### src/rtl/ms_arbiter.sv
// ms_arbiter: two-requester arbiter in front of a shared MultShift unit, with in-order result routing via a tag FIFO.
// Build option: define ARB_FIXED_PRIO_EN for fixed priority (requester 0 wins); default is round-robin.
`default_nettype none

package ms_arbiter_pkg;
  localparam int c_DATA_W = 16;

  typedef logic [3:0] opcode_ms_t;

  typedef struct packed {
    logic                v;
    logic                r;
    logic [c_DATA_W-1:0] d;
  } FTk_t;

  typedef struct packed {
    logic n;
    logic t;
    logic v;
    logic c;
  } BTk_t;
endpackage

module ms_arbiter
  import ms_arbiter_pkg::*;
#(
  parameter int DEPTH_TAG = 4
) (
  input  logic       clock,
  input  logic       reset,
  input  logic       I_Active,
  input  opcode_ms_t I_Opcode0,
  input  opcode_ms_t I_Opcode1,
  input  FTk_t       I_FTkA0,
  input  FTk_t       I_FTkB0,
  input  FTk_t       I_FTkA1,
  input  FTk_t       I_FTkB1,
  output BTk_t       O_BTk0,
  output BTk_t       O_BTk1,
  output FTk_t       O_Result0,
  output FTk_t       O_Result1,
  input  BTk_t       I_BTk0,
  input  BTk_t       I_BTk1,
  output opcode_ms_t O_MS_Opcode,
  output FTk_t       O_MS_OperandA,
  output FTk_t       O_MS_OperandB,
  output logic       O_MS_EnSrc,
  input  BTk_t       I_MS_BTk,
  input  FTk_t       I_MS_Result,
  output BTk_t       O_MS_BTk,
  output logic [1:0] O_State,
  output logic       O_Err
);

  localparam int           c_PW    = (DEPTH_TAG > 1) ? $clog2(DEPTH_TAG) : 1;
  localparam logic [c_PW:0] c_FULL = (c_PW+1)'(DEPTH_TAG);

  localparam logic [1:0] c_IDLE  = 2'd0;
  localparam logic [1:0] c_RUN   = 2'd1;
  localparam logic [1:0] c_DRAIN = 2'd2;

  logic [1:0]           r_state;
  logic [1:0]           w_state_nxt;
  logic                 w_run;

  logic [DEPTH_TAG-1:0] r_tag;
  logic [c_PW-1:0]      r_wptr;
  logic [c_PW-1:0]      r_rptr;
  logic [c_PW:0]        r_count;
  logic [c_PW:0]        w_count_nxt;

  logic                 w_pend0;
  logic                 w_pend1;
  logic                 w_gnt;
  logic                 w_gnt_id;
  logic                 w_empty;
  logic                 w_full;
  logic                 w_head;
  logic                 w_stall;
  logic                 w_pop;
  logic                 w_rel;
  logic                 w_orphan;
  logic                 w_nack0;
  logic                 w_nack1;

  opcode_ms_t           r_ms_op;
  FTk_t                 r_ms_a;
  FTk_t                 r_ms_b;
  logic                 r_ms_en;
  FTk_t                 r_res0;
  FTk_t                 r_res1;
  logic                 r_err;

  assign w_pend0 = I_FTkA0.v & I_FTkB0.v;
  assign w_pend1 = I_FTkA1.v & I_FTkB1.v;

  assign w_empty = (r_count == '0);
  assign w_full  = (r_count == c_FULL);
  assign w_head  = r_tag[r_rptr];

  // A consumer that is not ready blocks the head of the in-order stream.
  assign w_stall  = ~w_empty & (w_head ? I_BTk1.n : I_BTk0.n);
  assign w_pop    = I_MS_Result.v & ~w_empty & ~w_stall;
  assign w_rel    = I_MS_Result.r & ~I_MS_Result.v & ~w_empty & ~w_stall;
  assign w_orphan = I_MS_Result.v & w_empty;

  assign w_gnt = w_run & I_Active & (w_pend0 | w_pend1) & ~I_MS_BTk.n
               & (~w_full | w_pop);

`ifdef ARB_FIXED_PRIO_EN
  assign w_gnt_id = ~w_pend0;
`else
  logic r_rr_ptr;

  assign w_gnt_id = (w_pend0 & w_pend1) ? r_rr_ptr : w_pend1;

  always_ff @(posedge clock or negedge reset) begin
    if (!reset) begin
      r_rr_ptr <= 1'b0;
    end else if (w_gnt) begin
      r_rr_ptr <= ~w_gnt_id;
    end
  end
`endif

  assign w_count_nxt = r_count + (c_PW+1)'(w_gnt) - (c_PW+1)'(w_pop);

  // FSM: state register
  always_ff @(posedge clock or negedge reset) begin
    if (!reset) begin
      r_state <= c_IDLE;
    end else begin
      r_state <= w_state_nxt;
    end
  end

  // FSM: next state
  always_comb begin
    w_state_nxt = r_state;
    case (r_state)
      c_IDLE: begin
        if (I_Active) w_state_nxt = c_RUN;
      end
      c_RUN: begin
        if (!I_Active) w_state_nxt = (w_count_nxt == '0) ? c_IDLE : c_DRAIN;
      end
      c_DRAIN: begin
        if (I_Active)                w_state_nxt = c_RUN;
        else if (w_count_nxt == '0)  w_state_nxt = c_IDLE;
      end
      default: w_state_nxt = c_IDLE;
    endcase
  end

  // FSM: outputs
  always_comb begin
    w_run   = (r_state == c_RUN);
    O_State = r_state;
  end

  always_ff @(posedge clock or negedge reset) begin
    if (!reset) begin
      r_tag   <= '0;
      r_wptr  <= '0;
      r_rptr  <= '0;
      r_count <= '0;
    end else begin
      if (w_gnt) begin
        r_tag[r_wptr] <= w_gnt_id;
        r_wptr        <= r_wptr + c_PW'(1);
      end
      if (w_pop) begin
        r_rptr <= r_rptr + c_PW'(1);
      end
      r_count <= w_count_nxt;
    end
  end

  always_ff @(posedge clock or negedge reset) begin
    if (!reset) begin
      r_ms_en <= 1'b0;
      r_ms_op <= '0;
      r_ms_a  <= '0;
      r_ms_b  <= '0;
    end else if (w_gnt) begin
      r_ms_en <= 1'b1;
      r_ms_op <= w_gnt_id ? I_Opcode1 : I_Opcode0;
      r_ms_a  <= w_gnt_id ? I_FTkA1   : I_FTkA0;
      r_ms_b  <= w_gnt_id ? I_FTkB1   : I_FTkB0;
    end else begin
      r_ms_en <= 1'b0;
      r_ms_op <= '0;
      r_ms_a  <= '0;
      r_ms_b  <= '0;
    end
  end

  // A stalled destination keeps its registered result; everything else is a one-cycle pulse.
  always_ff @(posedge clock or negedge reset) begin
    if (!reset) begin
      r_res0 <= '0;
      r_res1 <= '0;
      r_err  <= 1'b0;
    end else begin
      if (!(w_stall && !w_head)) begin
        r_res0 <= ((w_pop | w_rel) && !w_head) ? I_MS_Result : '0;
      end
      if (!(w_stall && w_head)) begin
        r_res1 <= ((w_pop | w_rel) && w_head) ? I_MS_Result : '0;
      end
      if (w_orphan) begin
        r_err <= 1'b1;
      end
    end
  end

  assign w_nack0 = reset & w_pend0 & ~(w_gnt & ~w_gnt_id);
  assign w_nack1 = reset & w_pend1 & ~(w_gnt &  w_gnt_id);

  assign O_BTk0        = BTk_t'({w_nack0, 3'b000});
  assign O_BTk1        = BTk_t'({w_nack1, 3'b000});
  assign O_MS_BTk      = BTk_t'({reset & w_stall, 3'b000});
  assign O_MS_EnSrc    = r_ms_en;
  assign O_MS_Opcode   = r_ms_op;
  assign O_MS_OperandA = r_ms_a;
  assign O_MS_OperandB = r_ms_b;
  assign O_Result0     = r_res0;
  assign O_Result1     = r_res1;
  assign O_Err         = r_err;

endmodule

`default_nettype wire

### config.mk
export PLATFORM = ihp-sg13g2
export DESIGN_NAME = ms_arbiter
export DESIGN_NICKNAME = d
export VERILOG_FILES = /design/src/rtl/ms_arbiter.sv
export SDC_FILE = /design/constraint.sdc
export NUM_CORES = 1
export LEC_CHECK = 0
export BUFFER_PORTS_ARGS = -buffer_cell sg13g2_buf_2
export CAP_MARGIN = 20
export CORE_MARGIN = 35
export CORE_UTILIZATION = 45
export DETAILED_ROUTE_END_ITERATION = 8
export GPL_ROUTABILITY_DRIVEN = 0
export HOLD_SLACK_MARGIN = 0.05
export PLACE_DENSITY_LB_ADDON = 0.1
export SYNTH_ARGS = -nofsm -noshare
export SYNTH_HDL_FRONTEND = slang
export SYNTH_SLANG_ARGS = --single-unit
### constraint.sdc
create_clock -name clock -period 2.1 [get_ports clock]
set_input_delay 0.63 -clock clock [delete_from_list [all_inputs] [get_ports clock]]
set_output_delay 0.63 -clock clock [all_outputs]
set_load 0.02 [all_outputs]
* Yosys cells after proc, flatten, opt, wreduce, memory -nomap -nowiden
Cells that the tools add are included.
** Storage, ports and cells
- Register bits :: 92
- Word-level logic and storage cells :: 98
- Bits of input ports :: 113
- Output and inout port bits :: 92
** Operators by class
- Bitwise operators :: 32
- Reductions and logical operators :: 10
- Magnitude comparators :: 3
- Add/sub/neg operators :: 4
- Multiplexer cells :: 22
- Eq/ne operators :: 6
** Operators with widths (number)
- 2-to-1 mux 18 bit :: 6
- AND 1 bit :: 21
- 2-to-1 mux 2 bit :: 5
- 2-to-1 mux 4 bit :: 2
- inverter 1 bit :: 8
- zero test 3 bit :: 2
- < comparator 2 x 3 -> 1 bit (second input constant) :: 2
- one-hot mux 2 bit (3 select lines) :: 1
- logical AND 1 bit :: 5
- 2-to-1 mux 1 bit :: 5
- adder 2 x 1 -> 2 bit (second input constant) :: 2
- bitwise mux 4 bit :: 1
- inequality test 2 bit (second input constant) :: 2
- adder 3 x 1 -> 3 bit :: 1
- equality test 3 bit (second input constant) :: 1
- inequality test 3 bit (second input constant) :: 1
- bitwise OR 1 bit :: 3
- AND reduction 3 bit :: 1
- subtractor 3 x 1 -> 3 bit :: 1
- binary-select mux 1 bit (select 2 bit) :: 1
- demux 1 bit (select 2 bit) :: 1
- equality test 2 x 1 -> 1 bit (second input constant) :: 1
- equality test 2 bit (second input constant) :: 1
- >= comparator 2 x 1 -> 1 bit (second input constant) :: 1
- other kinds (2) :: 2

* Longest topological paths before layout
Gate-level depths: netlist of the first run.
- Depth in word-level cells :: 14
- Gate-level depth with buffers :: 7
- Depth with buffers taken out :: 6

* Worst setup path before layout of the first run
No wires, ideal clock.
- Kind :: input to output
- From :: input port I_BTk0[3] (netlist name)
- To :: output port O_BTk0[3] (netlist name)
- Path buffers :: 1
- Data arrival time :: 1.316 ns
- Data required time :: 1.470 ns
- Slack :: 0.154 ns
- Stages on the path :: 6
- Cell sequence :: mux2_1 o21ai_1 nand2_2 inv_2 a21oi_1 buf_1
** Between the ends
- Longest elaborated chain between the ends :: 9
** Ends and longest elaborated chain
- start, declared :: line 42 : input BTk_t I_BTk0,
- 2-to-1 mux 1 bit :: line 102 : assign w_stall = ~w_empty & (w_head ? I_BTk1.n : I_BTk0.n);
- AND 1 bit :: line 102
- inverter 1 bit :: line 103 : assign w_pop = I_MS_Result.v & ~w_empty & ~w_stall;
- AND 1 bit :: line 103
- bitwise OR 1 bit :: line 108 : & (~w_full | w_pop);
- AND 1 bit :: line 108
- net w_gnt :: line 74 : logic w_gnt;
- AND 1 bit :: line 217 : assign w_nack0 = reset & w_pend0 & ~(w_gnt & ~w_gnt_id);
- inverter 1 bit :: line 217
- AND 1 bit :: line 217
- end, declared :: line 38 : output BTk_t O_BTk0,
The timed path passes the listed nets, and every way through them passes these cells.

==> out/qor.txt, run 1 <==
vias per cell - 5.44
GRT Util Overall - 7.04%
synth warn - 1
crit path max fanout - 3
num tapcells - 0
CTS tree - built
Metal4 wire length - 218 µm
failing checks - fanout limit
drt drc - 0
total wire length - 20800 µm
Worst-Skew Late Latency - 330 ps
CTS Hold Bufs - 0
port bufs - 186
maximum vdd ir drop - 8.69 mV
Place WS - 113 ps
PD cells - 404 nW/µm²
P&R area growth vs syn - 32.9%
critical path required time - 1470 ps
Die W - 196 µm
Detailed Route Iter0 Violations - 123
Final period util - 98.2%
CTS Buf Count - 17
f_max - 0.485 GHz
Initial Util - 47.1%
Leak Pwr - 416 nW
pin slew with the least headroom to its limit - 403 ps
syn_area_per_cell - 18.3 µm²
critical path type - register to primary output
global-route wire length before repair - 29300 µm
diode count - 0
Final HPWL DP - 17800 µm
gr ovfl total - 0
Metal3 wire length - 10600 µm
CTS root buffer - buf_4
# IOs - 205
final design utilization - 62.6%
crit start category - register
most frequent cells in the layout - buf_2 (185), dfrbpq_1 (89), nand2_1 (83)
full die area - 38600 µm²
Netlist cell types - 31
Pre-antenna DRT Iters - 4
Synth Instances - 393
max-slew violations - 0
WL Metal2 - 9970 µm
initial antenna violation count - 0
clk buf depth - 2
core box area - 15300 µm²
Slew HR - 83.9%
die height - 196 µm
commonest non-fill, non-tap cell in the layout - buf_2
Tmin final - 2060 ps
RSZ-0062 raised after global routing - true
ratio of cells with drive above 1 in the final layout - 36.8%
total number of H-tree levels - 4
Layout fillers - 807
CTS Sinks - 90
Worst-path clk slew - 40 ps
Critical Path Sink Type - primary output
hold crit path type - register to register
Antenna Violating Nets Remaining - 0
Final Hold Viols - 0
max-fanout violation count - 1
register area share after synthesis - 61.3%
Seq cells post-synth - 90
Clock Skews - 3.73 ps
DR vias - 3447
Max Cap Viol - 0
status - finished, violations left
WL per Instance - 32.8 µm
fin nets - 743
cell row count - 32
synthesized cell area - 7190 µm²
largest net degree at the start of global routing - 17
vias in the first global route - 3737
Final WS setup - 38.6 ps
Critical Path AT - 1430 ps
Setup violations, final - 0
layer usage:
metal | vias to the layer above | GRT usage [%] | share of wire (%)
Metal1 | 1843 | - | -
Metal2 | 1573 | 15.6 | 48
Metal3 | 31 | 12.8 | 51
Metal4 | 0 | 0 | 1.0
Metal5 | - | 0 | 0
critical path, stage by stage (launching register included):
cell      delay [ps]
dfrbpq_2         200
mux4_1           250
mux2_1           160
o21ai_1          150
nand2_2          120
inv_4             50
a21oi_2           70
buf_8            100
repair_timing:
action	4_1_cts	5_1_grt
hold endpoints to repair	0	0
cloned	0	0
gates resized for setup	1	5
pin swaps	2	2
setup buffers	4	1
endpoints found under the setup margin	2	2
through the flow:
stage               std cells  hold WS (ps)  power, mW  cell area, µm²  TNS [ps]
global placement          606           274       2.86            9050         0
CTS                       633           307       3.88            9510         0
finish                    634           300       3.86            9560         0
detailed placement        606           293       2.87            9050         0
floorplan                 401           268       2.70            7250         0
global route              634           323       3.99            9560      -107
flip-flops by register name, summed over array words and instances (netlist names):
| name | cells |
|---|---|
| O_Err | 1 |
| O_MS_Opcode | 4 |
| O_MS_OperandA | 18 |
| O_MS_OperandB | 17 |
| O_Result0 | 18 |
| O_Result1 | 18 |
| O_State | 2 |
| r_count | 3 |
| r_rptr | 2 |
| r_rr_ptr | 1 |
| r_tag | 4 |
| r_wptr | 2 |
report_power, final:
group | switching (mW) | internal [mW]
combinational | 0.204 | 0.178
sequential | 0.0358 | 2.44
clock | 0.418 | 0.582
total | 0.658 | 3.20
synthesized netlist by cell type:
master	n	area, µm²
buf_2	1	9.07
buf_8	2	47.2
mux2_1	9	163
nor3_1	2	18.1
nor3_2	3	49.0
tielo	1	7.26
inv_1	40	218
a21oi_1	27	245
nand3_1	7	63.5
a21oi_2	20	290
nor2_1	13	94.3
or3_1	2	25.4
o21ai_1	3	27.2
a22oi_1	33	358
nand4_1	3	32.7
nand2b_1	5	45.4
buf_4	1	14.5
nor4_1	1	10.9
xor2_1	1	14.5
and3_1	2	25.4
mux4_1	1	38.1
a221oi_1	2	29.0
buf_1	27	196
xnor2_1	4	58.1
inv_2	1	7.26
dfrbpq_1	90	4410
and2_1	4	36.3
nand2_1	83	602
nand2_2	1	10.9
nor2b_1	2	18.1
a21o_1	2	25.4
final timing paths:
check / end / cells past startpoint / startpoint / slack [ps]
min in group asynchronous: O_MS_OperandB[13] / 2 / reset / 690
hold / removal: O_State[0] / 1 / O_State[0] / 300
setup reg to reg: O_MS_OperandB[6] / 9 / r_rptr[0] / 430
setup / recovery: O_BTk0[3] / 7 / r_rptr[0] / 40
hold reg to reg: O_State[0] / 1 / O_State[0] / 300
max in group asynchronous: O_Result1[11] / 5 / reset / 670
logic make-up (layout without fill, tap and decap cells):
kind of cell / count (synthesis) / in the layout / share of synthesized area [%]
AO/OA/AOI/OAI: 87 / 87 / 13.6
multiplexers: 10 / 10 / 2.80
other: 1 / 9 / 0.101
buffers and inverters: 72 / 305 / 6.84
AND/OR/NAND/NOR: 128 / 128 / 14.4
XOR/XNOR: 5 / 5 / 1.01
flip-flops: 90 / 90 / 61.3
area by class of cell:
cell class / count / area, µm² / area share [%]
Clock inverter: 6 / 32.7 / 0.342
Multi-Input combinational cell: 230 / 2290 / 24.0
Clock buffer: 17 / 392 / 4.10
Timing Repair Buffer: 241 / 2130 / 22.3
Inverter: 41 / 229 / 2.39
Sequential cell: 90 / 4410 / 46.2
Tie cell: 9 / 65.3 / 0.684
(Power assumes the default switching activity.)
==> run 2: changes to the inputs <==
--- a/config.mk
+++ b/config.mk
@@ -8,7 +8,7 @@
 export BUFFER_PORTS_ARGS = -buffer_cell sg13g2_buf_2
 export CAP_MARGIN = 20
 export CORE_MARGIN = 35
-export CORE_UTILIZATION = 45
+export CORE_UTILIZATION = 40
 export DETAILED_ROUTE_END_ITERATION = 8
 export GPL_ROUTABILITY_DRIVEN = 0
 export HOLD_SLACK_MARGIN = 0.05
==> run 2 against run 1 <==
The run still ends with fanout limit unresolved. Cell count shrank 0.63%. Clock power is essentially flat. Critical endpoint unchanged. Setup slack better by 29 ps. Maximum frequency up 1.4%. Core utilization decreased by 7.4 points. Design area shrank 0.53%. Clock skew about the same. Non-clock buffer count fell by 4. Critical path depth did not move. Global-route usage is 0.48 points lower. Via count shrank 0.41%. First-iteration DRC count increased by 7.3%.
==> out/qor.txt, run 2 (same netlist as run 1, synthesis figures left out) <==
Critical Path AT - 1400 ps
Net Switching - 665 µW
CTS tree - built
CP max-delay cell - mux4_1
critical path required time - 1470 ps
die height - 204 µm
Slew HR - 85.6%
CTS Sinks - 90
global-route wire length before repair - 29200 µm
# IOs - 205
port bufs - 186
design area - 9510 µm²
CTS root buffer - buf_4
pin slew with the least headroom to its limit - 361 ps
Seq pwr share - 64.1%
Pint - 3.20 mW
vias per cell - 5.45
largest net degree at the start of global routing - 17
gr ovfl total - 0
full die area - 41600 µm²
cell row count - 34
Critical Path Sink Type - primary output
GRT Util Overall - 6.56%
Reg2Reg Launch Point - r_rptr[0]
Clock Skews - 3.88 ps
count of buffer and inverter cells on the critical path - 2
CTS Buf Count - 17
Antenna Violating Nets Remaining - 0
WL per Instance - 33.2 µm
crit start category - register
f_max - 0.492 GHz
status - finished, violations left
Leak Pwr - 532 nW
Hold Path End - O_Err
Post-DP Area - 9030 µm²
initial antenna violation count - 0
max-slew violations - 0
crit path max fanout - 5
power share of the combinational group - 9.7%
PD cells - 407 nW/µm²
maximum vdd ir drop - 10.9 mV
Net Sw Frac - 17.2%
Die W - 204 µm
Detailed Route Iter0 Violations - 132
commonest non-fill, non-tap cell in the layout - buf_2
Final HPWL DP - 17500 µm
setup TNS - 0 ps
P&R area growth vs syn - 32.2%
Worst Reg-to-Reg Cells - 9
clock share of power - 26.2%
hold crit path type - register to register
Initial Util - 41.8%
fin nets - 739
most frequent cells in the layout - buf_2 (184), dfrbpq_1 (89), nand2_1 (83)
Hold Crit Depth - 1
Worst-path clk slew - 40 ps
vias in the first global route - 3773
crit-path max cell delay - 250 ps
total number of H-tree levels - 4
Max Cap Viol - 0
max-fanout violation count - 1
CTS Hold Bufs - 0
hold path startpoint - O_Err
Final period util - 96.8%
diode count - 0
core box area - 17200 µm²
Pre-antenna DRT Iters - 4
r2r setup slk - 400 ps
Tmin final - 2030 ps
Final Hold Viols - 0
RSZ-0062 raised after global routing - true
DR vias - 3433
Setup violations, final - 0
Top delay family on crit path - multiplexers
clk buf depth - 2
num tapcells - 0
R2R Path End - O_MS_OperandB[0]
failing checks - fanout limit
ratio of cells with drive above 1 in the final layout - 37.0%
cells along the critical path - mux4_1 -> mux2_1 -> o21ai_1 -> nand2_2 -> inv_4 -> a21oi_2 -> buf_4
drt drc - 0
Worst-Skew Late Latency - 340 ps
total wire length - 20900 µm
critical path type - register to primary output
Layout fillers - 986
[run 2: cell types whose count changed in the layout (fill, tap and decap cells not counted)]
cell	change
buf_1	-4
buf_8	-3
buf_2	-1
buf_4	+4
[run 2: worst max-delay path by stage]
| stage | start | endpoint | slack (ps) | cells after the start |
|---|---|---|---|---|
| floorplan | I_BTk0[3] | O_BTk0[3] | 150 | 6 |
| detailed placement | I_BTk1[3] | O_BTk1[3] | 110 | 7 |
| finish | r_rptr[0] | O_BTk0[3] | 70 | 7 |
| global placement | I_BTk1[3] | O_BTk1[3] | 100 | 7 |
| global route | r_rptr[0] | O_BTk1[3] | -70 | 7 |
| CTS | r_rptr[0] | O_BTk1[3] | 0.4 | 7 |
[run 2: cell type report]
type / instances / area, µm² / share of cell area (%)
repair buffers: 237 / 2080 / 21.9
multi-input cells: 230 / 2290 / 24.1
clock buffers: 17 / 392 / 4.12
inverters: 41 / 229 / 2.41
tie cells: 9 / 65.3 / 0.687
clock inverters: 6 / 32.7 / 0.344
flip-flops and latches: 90 / 4410 / 46.4
[run 2: power by group through the flow]
stage | Sequential, mW | Clock [mW] | Combinational, mW
after CTS | 2.48 | 1.04 | 0.369
after global routing | 2.48 | 1.10 | 0.413
after global placement | 2.50 | 0 | 0.360
after floorplan | 2.51 | 0 | 0.185
after detailed placement | 2.50 | 0 | 0.365
final | 2.48 | 1.01 | 0.374
[run 2: repair_timing]
| action | in CTS | in global routing |
|---|---|---|
| endpoints found under the setup margin | 2 | 2 |
| pin swaps | 2 | 2 |
| setup buffers | 1 | 2 |
| resized for setup | 2 | 4 |
[run 2: stage by stage]
step           worst slack [ps]  hold slack [ps]  power [mW]  util [%]  std cells
2_1_floorplan               154              268        2.70         -        401
3_3_place_gp               99.7              274        2.86      52.5        604
3_5_place_dp                115              275        2.87      52.5        604
4_1_cts                   0.373              286        3.89      55.0        628
5_1_grt                   -66.4              300        4.00      55.2        630
6_report                   67.9              283        3.87      55.2        630
[run 2: layer usage]
layer | wire length, µm | track usage (%) | vias to the layer above
Metal5 | 0 | 0 | -
Metal4 | 223 | 0 | 0
Metal3 | 10800 | 12.4 | 32
Metal2 | 9910 | 13.9 | 1577
Metal1 | - | - | 1824
